$ cat src/rtl/mem_pkg.sv
// Shared types and defaults for the I/D cache refill arbiter.
package mem_pkg;

  localparam int ADDR_W_DEF = 14;
  localparam int LINE_W_DEF = 64;
  localparam int CNT_W      = 16;

  typedef enum logic [2:0] {
    IDLE    = 3'd0,
    D_WB    = 3'd1,
    D_FILL  = 3'd2,
    D_WRITE = 3'd3,
    I_FILL  = 3'd4,
    I_WRITE = 3'd5
  } arb_state_e;

endpackage

$ cat src/rtl/sat_counter.sv
// Saturating up-counter with enable; sticks at all-ones.
module sat_counter
  import mem_pkg::*;
#(
  parameter int              W       = CNT_W,
  parameter logic [W-1:0]    RST_VAL = '0
) (
  input  logic         clk,
  input  logic         rst_n,
  input  logic         en,
  output logic [W-1:0] cnt
);

  always_ff @(posedge clk or negedge rst_n) begin
    if (!rst_n) begin
      cnt <= RST_VAL;
    end else if (en && (cnt != {W{1'b1}})) begin
      cnt <= cnt + 1'b1;
    end
  end

endmodule

$ cat src/rtl/mem_arbiter.sv
// Arbitrates I- and D-cache line refills (with dirty write-back) onto one
// unified memory port; D requests win over I requests.
//
// state   | meaning
// --------+--------------------------------------------------
// IDLE    | no transaction; evaluate misses (D before I)
// D_WB    | write dirty victim line back, wait for u_rdy
// D_FILL  | read D miss line, wait for u_rdy, capture data
// D_WRITE | one-cycle d_fill_we pulse
// I_FILL  | read I miss line, wait for u_rdy, capture data
// I_WRITE | one-cycle i_fill_we pulse
module mem_arbiter
  import mem_pkg::*;
#(
  parameter int               ADDR_W   = ADDR_W_DEF,
  parameter int               LINE_W   = LINE_W_DEF,
  parameter logic [CNT_W-1:0] CNT_INIT = '0
) (
  input  logic              clk,
  input  logic              rst_n,
  input  logic              i_miss,
  input  logic [ADDR_W-1:0] i_miss_addr,
  input  logic              d_miss,
  input  logic [ADDR_W-1:0] d_miss_addr,
  input  logic              d_dirty,
  input  logic [ADDR_W-1:0] d_evict_addr,
  input  logic [LINE_W-1:0] d_evict_data,
  input  logic [LINE_W-1:0] u_rdata,
  input  logic              u_rdy,
  output logic              u_re,
  output logic              u_we,
  output logic [ADDR_W-1:0] u_addr,
  output logic [LINE_W-1:0] u_wdata,
  output logic              i_fill_we,
  output logic              d_fill_we,
  output logic [LINE_W-1:0] fill_data,
  output logic              stall,
  output logic [CNT_W-1:0]  i_miss_cnt,
  output logic [CNT_W-1:0]  d_miss_cnt
);

  arb_state_e        state_q, state_d;
  logic [ADDR_W-1:0] miss_addr_q;
  logic [ADDR_W-1:0] wb_addr_q;
  logic [LINE_W-1:0] wb_data_q;
  logic [LINE_W-1:0] fill_data_q;
  logic              capture;

  always_ff @(posedge clk or negedge rst_n) begin
    if (!rst_n) begin
      state_q <= IDLE;
    end else begin
      state_q <= state_d;
    end
  end

  always_comb begin
    state_d   = state_q;
    u_re      = 1'b0;
    u_we      = 1'b0;
    u_addr    = '0;
    u_wdata   = '0;
    i_fill_we = 1'b0;
    d_fill_we = 1'b0;
    capture   = 1'b0;
    case (state_q)
      IDLE: begin
        if (d_miss && d_dirty) begin
          state_d = D_WB;
        end else if (d_miss) begin
          state_d = D_FILL;
        end else if (i_miss) begin
          state_d = I_FILL;
        end
      end
      D_WB: begin
        u_we    = 1'b1;
        u_addr  = wb_addr_q;
        u_wdata = wb_data_q;
        if (u_rdy) begin
          state_d = D_FILL;
        end
      end
      D_FILL: begin
        u_re   = 1'b1;
        u_addr = miss_addr_q;
        if (u_rdy) begin
          capture = 1'b1;
          state_d = D_WRITE;
        end
      end
      D_WRITE: begin
        d_fill_we = 1'b1;
        state_d   = IDLE;
      end
      I_FILL: begin
        u_re   = 1'b1;
        u_addr = miss_addr_q;
        if (u_rdy) begin
          capture = 1'b1;
          state_d = I_WRITE;
        end
      end
      I_WRITE: begin
        i_fill_we = 1'b1;
        state_d   = IDLE;
      end
      default: state_d = IDLE;
    endcase
  end

  // Request info is frozen at IDLE exit so later input changes cannot
  // disturb the transaction in flight.
  always_ff @(posedge clk or negedge rst_n) begin
    if (!rst_n) begin
      miss_addr_q <= '0;
      wb_addr_q   <= '0;
      wb_data_q   <= '0;
      fill_data_q <= '0;
    end else begin
      if (state_q == IDLE) begin
        if (d_miss) begin
          miss_addr_q <= d_miss_addr;
          wb_addr_q   <= d_evict_addr;
          wb_data_q   <= d_evict_data;
        end else if (i_miss) begin
          miss_addr_q <= i_miss_addr;
        end
      end
      if (capture) begin
        fill_data_q <= u_rdata;
      end
    end
  end

  assign fill_data = fill_data_q;
  assign stall     = (state_q != IDLE) | i_miss | d_miss;

  sat_counter #(.W(CNT_W), .RST_VAL(CNT_INIT)) u_i_cnt (
    .clk   (clk),
    .rst_n (rst_n),
    .en    (i_fill_we),
    .cnt   (i_miss_cnt)
  );

  sat_counter #(.W(CNT_W), .RST_VAL(CNT_INIT)) u_d_cnt (
    .clk   (clk),
    .rst_n (rst_n),
    .en    (d_fill_we),
    .cnt   (d_miss_cnt)
  );

endmodule

$ cat config.mk
export PLATFORM = ihp-sg13g2
export DESIGN_NAME = mem_arbiter
export DESIGN_NICKNAME = d
export VERILOG_FILES = /design/src/rtl/mem_pkg.sv /design/src/rtl/sat_counter.sv /design/src/rtl/mem_arbiter.sv
export SDC_FILE = /design/constraint.sdc
export NUM_CORES = 1
export LEC_CHECK = 0
export BUFFER_PORTS_ARGS = -buffer_cell sg13g2_buf_2
export CAP_MARGIN = 20
export CORE_MARGIN = 20
export CORE_UTILIZATION = 45
export DETAILED_ROUTE_END_ITERATION = 8
export GPL_TIMING_DRIVEN = 0
export PLACE_DENSITY = 0.86
export SLEW_MARGIN = 0
export SYNTH_ARGS = -nofsm -noshare
export SYNTH_HDL_FRONTEND = slang
export SYNTH_HIERARCHICAL = 1
export SYNTH_SLANG_ARGS = --single-unit
$ cat constraint.sdc
create_clock -name clk -period 3.8 [get_ports clk]
set_clock_uncertainty 0.1 [all_clocks]
set_input_delay 0.19 -clock clk [delete_from_list [all_inputs] [get_ports clk]]
set_output_delay 0.19 -clock clk [all_outputs]
set_load 0.01 [all_outputs]
==> results of run 1 <==
==> stage by stage <==
step	hold slack (ns)	cell area, µm²	utilization	power, mW
6_report	0.0281	22700	0.697	8.70
5_1_grt	0.0137	22700	0.697	9.02
3_3_place_gp	0.190	18400	0.564	6.46
2_1_floorplan	0.187	15200	-	5.55
4_1_cts	0.0146	22700	0.697	8.56
3_5_place_dp	0.193	18800	0.577	6.58
==> worst max-delay path: stages, from the launching register on <==
cell and delay, ns:
dfrbpq_1 0.19, buf_4 0.10, buf_1 0.18, nor2b_1 0.23, nor2b_1 0.14, buf_4 0.14
buf_8 0.09, buf_4 0.09, buf_1 0.19, and2_1 0.15, buf_2 0.09
==> report_power, final <==
| part | internal, mW | switching [mW] | total (mW) |
|---|---|---|---|
| registers | 3.95 | 0.351 | 4.30 |
| logic | 1.40 | 1.12 | 2.52 |
| clock network | 1.25 | 0.637 | 1.89 |
==> synth_stat cells (all sizes together) <==
library cell,n,share of area
xor2,6,0.0057
nand2b,3,0.0018
dfrbpq,191,0.62
a22oi,2,0.0014
nor2,22,0.011
and3,4,0.0034
and4,10,0.010
a21o,16,0.013
nor3,18,0.012
mux2,174,0.21
nand3b,2,0.0017
nand3,3,0.0018
nand2,9,0.0043
inv,20,0.0072
and2,77,0.046
a21oi,20,0.012
o21ai,1,0.00060
nor2b,5,0.0030
buf,36,0.031
or2,2,0.0012
nand4,8,0.0057
xnor2,1,0.00096
==> layer usage <==
| layer | vias to the layer above | GRT usage |
|---|---|---|
| Metal5 | - | 0 |
| Metal4 | 4 | 0.00967 |
| Metal2 | 3692 | 0.301 |
| Metal1 | 3567 | - |
| Metal3 | 262 | 0.190 |
==> cell usage in the layout, fill, tap and decap left out, drive strengths merged, types with 4 or more instances in the layout <==
cell type	instances
a21o	16
a21oi	20
and2	77
and3	4
and4	10
buf	500
dfrbpq	191
dlygate4sd3	146
inv	21
mux2	174
nand2	9
nand4	8
nor2	22
nor2b	5
nor3	18
xor2	6
==> flip-flops by register name (all words and copies together), names as in the netlist <==
name	cells
miss_addr_q	14
u_i_cnt/cnt	16
state_q	3
fill_data	64
wb_addr_q	14
u_d_cnt/cnt	16
wb_data_q	64
==> layout make-up <==
class                           instances  area share
Sequential cell                       191       0.412
Timing Repair Buffer                  561       0.266
Multi-Input combinational cell        383       0.230
Clock buffer                           49      0.0663
Buffer                                 36      0.0210
Inverter                               20     0.00480
Clock inverter                          1    0.000240
==> cells by family (layout without fill, tap and decap cells) <==
| logic type | Yosys count | in the layout | synth area share |
|---|---|---|---|
| AOI/OAI and AO/OA | 39 | 39 | 0.0274 |
| DFF | 191 | 191 | 0.617 |
| muxes | 174 | 174 | 0.208 |
| xor gates and xnor gates | 7 | 7 | 0.00670 |
| buffers and inverters | 56 | 667 | 0.0387 |
| and+or+nand+nor | 163 | 163 | 0.102 |
==> final timing paths <==
check | to | from | slack (ns) | depth (start not counted)
max | u_wdata[50] | state_q[0]$_DFFE_PN0P_ | 1.56 | 10
min | miss_addr_q[7]$_DFFE_PN0P_ | d_miss_addr[7] | 0.03 | 3
max reg2reg | fill_data[41]$_DFFE_PN0P_ | state_q[1]$_DFFE_PN0P_ | 1.82 | 8
min reg2reg | u_i_cnt/cnt[6]$_DFFE_PN0P_ | u_i_cnt/cnt[6]$_DFFE_PN0P_ | 0.20 | 2
max in group asynchronous | fill_data[3]$_DFFE_PN0P_ | rst_n | 2.46 | 6
min in group asynchronous | state_q[2]$_DFFE_PN0P_ | rst_n | 0.26 | 3
==> run summary, run 1 <==
DIE AREA = 50000 µm²
Clk Latency, worst-skew pair = 0.38 ns
Post-layout minimum cycle time = 2.24 ns
TNS Setup = 0 ns
Crit share post-route = 0.590
Setup repair bufs after CTS = 0
I/O Pins = 355
Synthesis-stage register bit count = 191
Seq. cell area = 9360 µm²
Syn avg cell area = 24.1 µm²
Final GP Congestion = 0.649
Die Y = 224 µm
Final count of hold timing violations = 0
Worst setup slack after layout = 1.56 ns
Post-Syn Area = 15200 µm²
Multi-input gate area = 5210 µm²
Diodes inserted = 0
Max Slew Vio Count = 0
WL final = 46700 µm
Metal3 WL post-DR = 20800 µm
Hold-fix buffers, CTS = 146
CTS sink cnt = 191
Post-route DRC = 0
Placed cells = 1045
Max-fanout violation count = 1
Syn nets = 806
Area of the core = 32600 µm²
Vias/cell = 6.06
Least-Margin Pin Slew = 0.363 ns
Gate Count Post-Synth = 630
Seq/Total Area, Yosys = 0.617
Fillers = 1252
RSZ-0062 raised after global routing = false
H-Tree Level Count = 5
Peak supply drop = 9.27 mV
Maxcap violations = 0
Critical path data arrival time = 1.95 ns
Tap cells = 0
Share of layout cells above drive strength 1 = 0.357
Crit end category = primary output
Netlist cell types = 28
DR vias = 7525
Post-route ant nets = 0
Global route overflow = 0
Total track usage = 0.122
CP startpoint kind = flip-flop
DR pass1 iterations = 5
Area grow syn2layout = 49.8%
Outcome = finished with violations
Worst-path maximum fanout = 8
Number of global-route vias before repair = 7975
Worst Path Required = 3.51 ns
Synth warnings = 5
Nets = 1418
Worst hold path type = primary input to flip-flop
Worst slack, placed = 1.86 ns
Leakage = 874 nW
CTS root buf = buf_8
IO buf count = 353
Row count = 47
CTS max path bufs = 3
Starting Density = 0.465
Worst-path clk slew = 0.03 ns
Maximum clock rate = 446 MHz
CTS tree = built
Violated checks = fanout limit
Die X = 224 µm
DRT Metal2 WL = 23500 µm
Pin count of the biggest net entering global routing = 17
Hpwl dp = 30800 µm
CTS Buf Count = 49
Post-cts repair resize count = 0
Global-route wire length before repair = 67500 µm
Final setup fails = 0
WL/cell = 37.6 µm
Crit Path Class = flip-flop to primary output
Final cell count without fillers = 1241
Iteration-0 DRC Markers = 502
Power Dens Cells = 383 nW/µm²
Slew headroom = 0.855
Top Layer Used = Metal5
Metal4 routed WL = 2300 µm
Initial antenna violation count = 0
Power figures use the tool's default switching activity.
==> run 2, diff against run 1 <==
- clock period: 3.8 -> 2.2 ns (I/O delays scaled with it)
==> run summary, run 2 (synthesis gave the netlist of run 1 again) <==
Tap cells = 0 (unchanged)
CP top delay family = buffers and inverters
IO buf count = 353 (unchanged)
TNS Setup = 0 ns (unchanged)
Critical path data arrival time = 1.84 ns (-0.11 ns)
Iteration-0 DRC Markers = 492 (-2.0%)
Die X = 224 µm (unchanged)
Slew headroom = 0.857 (+0.00159)
RSZ-0062 raised after global routing = false
R2R Path Start = state_q[1]$_DFFE_PN0P_
Crit share post-route = 0.930
Most frequent cells in the layout = buf_2 (370), dfrbpq_1 (191), mux2_1 (174), dlygate4sd3_1 (174), and2_1 (75)
Nets = 1446 (+2.0%)
Initial antenna violation count = 0 (unchanged)
FF-to-FF path depth = 8 (unchanged)
Multi-input gate area = 5220 µm² (about the same)
RR Endpoint = fill_data[41]$_DFFE_PN0P_
I/O Pins = 355 (unchanged)
HP Start = d_miss
Area grow syn2layout = 52.8%
CTS Buf Count = 49 (unchanged)
Maxcap violations = 0 (unchanged)
CTS root buf = buf_8
Global route overflow = 0 (unchanged)
CP startpoint kind = flip-flop
Levels on crit path = 10 (unchanged)
CP bufs+invs = 7 (unchanged)
First element of the critical path = state_q[0]$_DFFE_PN0P_
Number of global-route vias before repair = 8101 (+1.6%)
Worst path cell trace = buf_4, buf_2, nor2b_2, nor2b_1, buf_4, buf_8, buf_4, buf_1, and2_1, buf_2
CTS sink cnt = 191 (unchanged)
Worst hold path type = primary input to flip-flop
Least-Margin Pin Slew = 0.359 ns (-0.00399 ns)
H-Tree Level Count = 5 (unchanged)
Worst-path clk slew = 0.03 ns (about the same)
Post-route DRC = 0 (unchanged)
Crit Path Class = flip-flop to primary output
Maximum clock rate = 489 MHz
Crit-path max cell delay = 0.19 ns (-0.04 ns)
Post-layout minimum cycle time = 2.05 ns
Share of layout cells above drive strength 1 = 0.351 (-0.00630)
Final GP Congestion = 0.649 (unchanged)
Total track usage = 0.126 (+0.00432)
Outcome = finished with violations
Crit path to = u_wdata[50]
Cell mode on critical path = buf_4
Worst Path Required = 1.99 ns (-1.52 ns)
Post-route ant nets = 0 (unchanged)
Worst-path maximum fanout = 8 (unchanged)
Row count = 47 (unchanged)
Pin count of the biggest net entering global routing = 17 (unchanged)
FF-to-FF setup slack = 0.22 ns (-1.60 ns)
Area of the core = 32600 µm² (unchanged)
Max Slew Vio Count = 0 (unchanged)
Crit end category = primary output
Die Y = 224 µm (unchanged)
Power Dens Cells = 653 nW/µm² (+70%)
Max-fanout violation count = 1 (unchanged)
Commonest non-fill, non-tap cell in the layout = buf_2
Starting Density = 0.465 (unchanged)
CTS max path bufs = 3 (unchanged)
Setup repair bufs after CTS = 0 (unchanged)
Metal4 routed WL = 2450 µm (+6.4%)
Final count of hold timing violations = 0 (unchanged)
Diodes inserted = 0 (unchanged)
Seq. cell area = 9360 µm² (unchanged)
DR pass1 iterations = 4 (-1)
Leakage = 858 nW (-1.8%)
CTS tree = built
DR vias = 7845 (+4.3%)
WL final = 48500 µm (+3.8%)
Finished Core Util = 0.711 (+0.0142)
Final setup fails = 0 (unchanged)
DIE AREA = 50000 µm² (unchanged)
Slowest CP cell = dfrbpq_1
Hpwl dp = 30800 µm (unchanged)
DRT Metal2 WL = 24800 µm (+5.3%)
WL/cell = 38.2 µm (+1.5%)
Peak supply drop = 16.1 mV (+74%)
Clk Latency, worst-skew pair = 0.37 ns (about the same)
Vias/cell = 6.18 (+2.0%)
Fillers = 1205 (-3.8%)
Metal3 WL post-DR = 21200 µm (+1.8%)
Global-route wire length before repair = 69800 µm (+3.4%)
Violated checks = fanout limit
[run 2: what timing repair did]
item,CTS,global route
hold buffers,174,0
setup endpoints to repair,0,63
gates resized for setup,0,2
hold endpoints to repair,159,0
[run 2: worst register-to-register path, stage by stage, from the launching register on]
cell and delay [ns]:
dfrbpq_1 0.17, buf_4 0.10, xnor2_1 0.23, nor3_2 0.17, buf_8 0.12, buf_1 0.30, buf_8 0.17, buf_1 0.24
mux2_1 0.26
[run 2: final cells by class]
| type | instances | area share |
|---|---|---|
| inverters | 20 | 0.00470 |
| flip-flops and latches | 191 | 0.404 |
| clock buffers | 49 | 0.0649 |
| repair buffers | 589 | 0.280 |
| multi-input cells | 383 | 0.225 |
| plain buffers | 36 | 0.0206 |
| clock inverters | 1 | 0.000235 |
[run 2: report_power, final]
group          switching (mW)  internal, mW
Clock                    1.11          2.16
Combinational            1.97          2.46
Sequential              0.628          6.82
[run 2: per-layer routing]
metal,part of all wire,track usage,vias up
Metal5,0.00033,0,-
Metal4,0.051,0.0109,2
Metal3,0.44,0.191,316
Metal2,0.51,0.318,3909
Metal1,-,-,3618
[run 2: worst min-delay path by stage]
stage	endpoint	slack, ns	cells past startpoint
after floorplan	fill_data[0]$_DFFE_PN0P_	0.11	0
after global placement	state_q[1]$_DFFE_PN0P_	0.19	3
after detailed placement	u_i_cnt/cnt[6]$_DFFE_PN0P_	0.19	2
after CTS	state_q[2]$_DFFE_PN0P_	0.05	5
after global routing	state_q[2]$_DFFE_PN0P_	0.07	5
final	state_q[2]$_DFFE_PN0P_	0.04	5
[run 2: stage by stage]
stage / total power [mW] / area, µm² / setup slack, ns / instances / hold slack (ns)
final: 15.1 / 23200 / 0.154 / 1269 / 0.0412
after global routing: 15.7 / 23200 / 0.0143 / 1269 / 0.0661
after global placement: 11.2 / 18400 / -0.584 / 983 / 0.188
after detailed placement: 11.4 / 18800 / 0.255 / 1045 / 0.193
after CTS: 14.8 / 23200 / 0.0657 / 1269 / 0.0493
after floorplan: 9.59 / 15200 / 0.720 / 630 / 0.107
==> run 3, diff against run 2 <==
- CAP_MARGIN: 20 -> default
- CORE_ASPECT_RATIO: default -> 1.2
==> run summary, run 3 (synthesis gave the netlist of run 1 again) <==
DR pass1 iterations = 4 (unchanged)
Max Slew Vio Count = 0 (unchanged)
Post-route ant nets = 0 (unchanged)
Maximum clock rate = 501 MHz (+2.5%)
Starting Density = 0.462 (-0.00365)
Iteration-0 DRC Markers = 469 (-4.7%)
Final GP Congestion = 0.619 (-4.5%)
Final count of hold timing violations = 0 (unchanged)
Least-Margin Pin Slew = 0.373 ns (+0.0142 ns)
Row count = 52 (+11%)
DRT Metal2 WL = 25000 µm (+0.64%)
Area grow syn2layout = 52.9% (about the same)
Final setup fails = 0 (unchanged)
Pin count of the biggest net entering global routing = 17 (unchanged)
Finished Core Util = 0.706 (-0.00525)
Worst Path Required = 1.99 ns (about the same)
Peak supply drop = 6.70 mV (-58%)
Levels on crit path = 10 (unchanged)
Nets = 1447 (+0.069%)
Leakage = 872 nW (+1.6%)
Diodes inserted = 0 (unchanged)
Commonest non-fill, non-tap cell in the layout = buf_2
WL/cell = 36.7 µm (-3.9%)
CTS max path bufs = 3 (unchanged)
Metal4 routed WL = 2020 µm (-17%)
Violated checks = fanout limit
Global route overflow = 0 (unchanged)
Hpwl dp = 30500 µm (-1.0%)
Number of global-route vias before repair = 7922 (-2.2%)
Total track usage = 0.122 (-0.00386)
I/O Pins = 355 (unchanged)
Clk Latency, worst-skew pair = 0.37 ns (about the same)
FF-to-FF path depth = 8 (unchanged)
Die X = 208 µm (-7.2%)
Crit share post-route = 0.907 (-0.0230)
First element of the critical path = state_q[0]$_DFFE_PN0P_
Share of layout cells above drive strength 1 = 0.352 (+0.00130)
Critical path data arrival time = 1.79 ns (-0.05 ns)
RR Endpoint = fill_data[43]$_DFFE_PN0P_
TNS Setup = 0 ns (unchanged)
Metal3 WL post-DR = 19600 µm (-7.5%)
Crit-path max cell delay = 0.19 ns (about the same)
Max-fanout violation count = 1 (unchanged)
CTS root buf = buf_8
Fillers = 1250 (+3.7%)
Cell mode on critical path = buf_4
Slowest CP cell = dfrbpq_1
Vias/cell = 5.97 (-3.5%)
CTS tree = built
CP startpoint kind = flip-flop
Crit end category = primary output
CTS Buf Count = 49 (unchanged)
CP top delay family = buffers and inverters
Global-route wire length before repair = 66900 µm (-4.2%)
Power Dens Cells = 649 nW/µm² (-0.74%)
Slew headroom = 0.851 (-0.00568)
Hold_ws = 0.0398 ns (-0.00135 ns)
IO buf count = 353 (unchanged)
CP bufs+invs = 7 (unchanged)
WL final = 46600 µm (-3.8%)
Area of the core = 32800 µm² (+0.79%)
Initial antenna violation count = 0 (unchanged)
FF-to-FF setup slack = 0.24 ns (+0.02 ns)
Post-layout minimum cycle time = 2.00 ns (-0.0505 ns)
RSZ-0062 raised after global routing = false
Worst hold path type = primary input to asynchronous set/reset pin
DIE AREA = 50000 µm² (+0.12%)
Worst-path clk slew = 0.03 ns (about the same)
Crit path to = u_wdata[44]
Post-route DRC = 0 (unchanged)
Most frequent cells in the layout = buf_2 (372), dfrbpq_1 (191), mux2_1 (174), dlygate4sd3_1 (174), and2_1 (75)
H-Tree Level Count = 5 (unchanged)
R2R Path Start = state_q[1]$_DFFE_PN0P_
Worst-path maximum fanout = 8 (unchanged)
Die Y = 241 µm (+7.8%)
Outcome = finished with violations
Worst path cell trace = buf_4, buf_2, nor2b_2, nor2b_1, buf_4, buf_8, buf_4, buf_1, and2_1, buf_2
DR vias = 7580 (-3.4%)
Maxcap violations = 0 (unchanged)
CTS sink cnt = 191 (unchanged)
Crit Path Class = flip-flop to primary output
Tap cells = 0 (unchanged)
run 3: worst min-delay path by stage:
stage / end / depth (start not counted)
5_1_grt: state_q[0]$_DFFE_PN0P_ / 2
6_report: state_q[0]$_DFFE_PN0P_ / 2
3_5_place_dp: u_i_cnt/cnt[6]$_DFFE_PN0P_ / 2
4_1_cts: state_q[0]$_DFFE_PN0P_ / 2
3_3_place_gp: u_i_cnt/cnt[6]$_DFFE_PN0P_ / 2
2_1_floorplan: fill_data[0]$_DFFE_PN0P_ / 0
run 3: metal layers:
| layer | track usage | up-vias | share of wire |
|---|---|---|---|
| Metal5 | 0 | - | 0.00011 |
| Metal3 | 0.180 | 251 | 0.42 |
| Metal4 | 0.00898 | 2 | 0.043 |
| Metal2 | 0.316 | 3703 | 0.54 |
| Metal1 | - | 3624 | - |
run 3: power breakdown:
part           switching, mW  internal (mW)  total [mW]
logic                   1.91           2.46        4.37
clock network           1.09           2.16        3.25
registers              0.597           6.82        7.41
total                   3.59           11.4        15.0
run 3: layout make-up:
cell class	count	area (µm²)	area share
flip-flops and latches	191	9360	0.404
clock inverters	1	5.44	0.000235
repair buffers	590	6510	0.281
clock buffers	49	1500	0.0649
plain buffers	36	477	0.0206
inverters	20	109	0.00470
multi-input cells	383	5220	0.225
run 3: metrics by stage:
step           setup WS (ns)  instances  total power, mW  area, µm²
2_1_floorplan          0.720        630             9.59      15200
3_3_place_gp          -0.580        983             11.2      18400
3_5_place_dp           0.239       1046             11.4      18800
4_1_cts               0.0484       1270             14.8      23200
5_1_grt               0.0623       1270             15.6      23200
6_report               0.204       1270             15.0      23200
run 3: timing repair:
| item | CTS | global route |
|---|---|---|
| hold buffers | 174 | 0 |
| resized for setup | 1 | 3 |
| endpoints found under the hold margin | 159 | 0 |
| setup buffers | 0 | 0 |
| pin swaps | 0 | 0 |
| endpoints found under the setup margin | 1 | 26 |
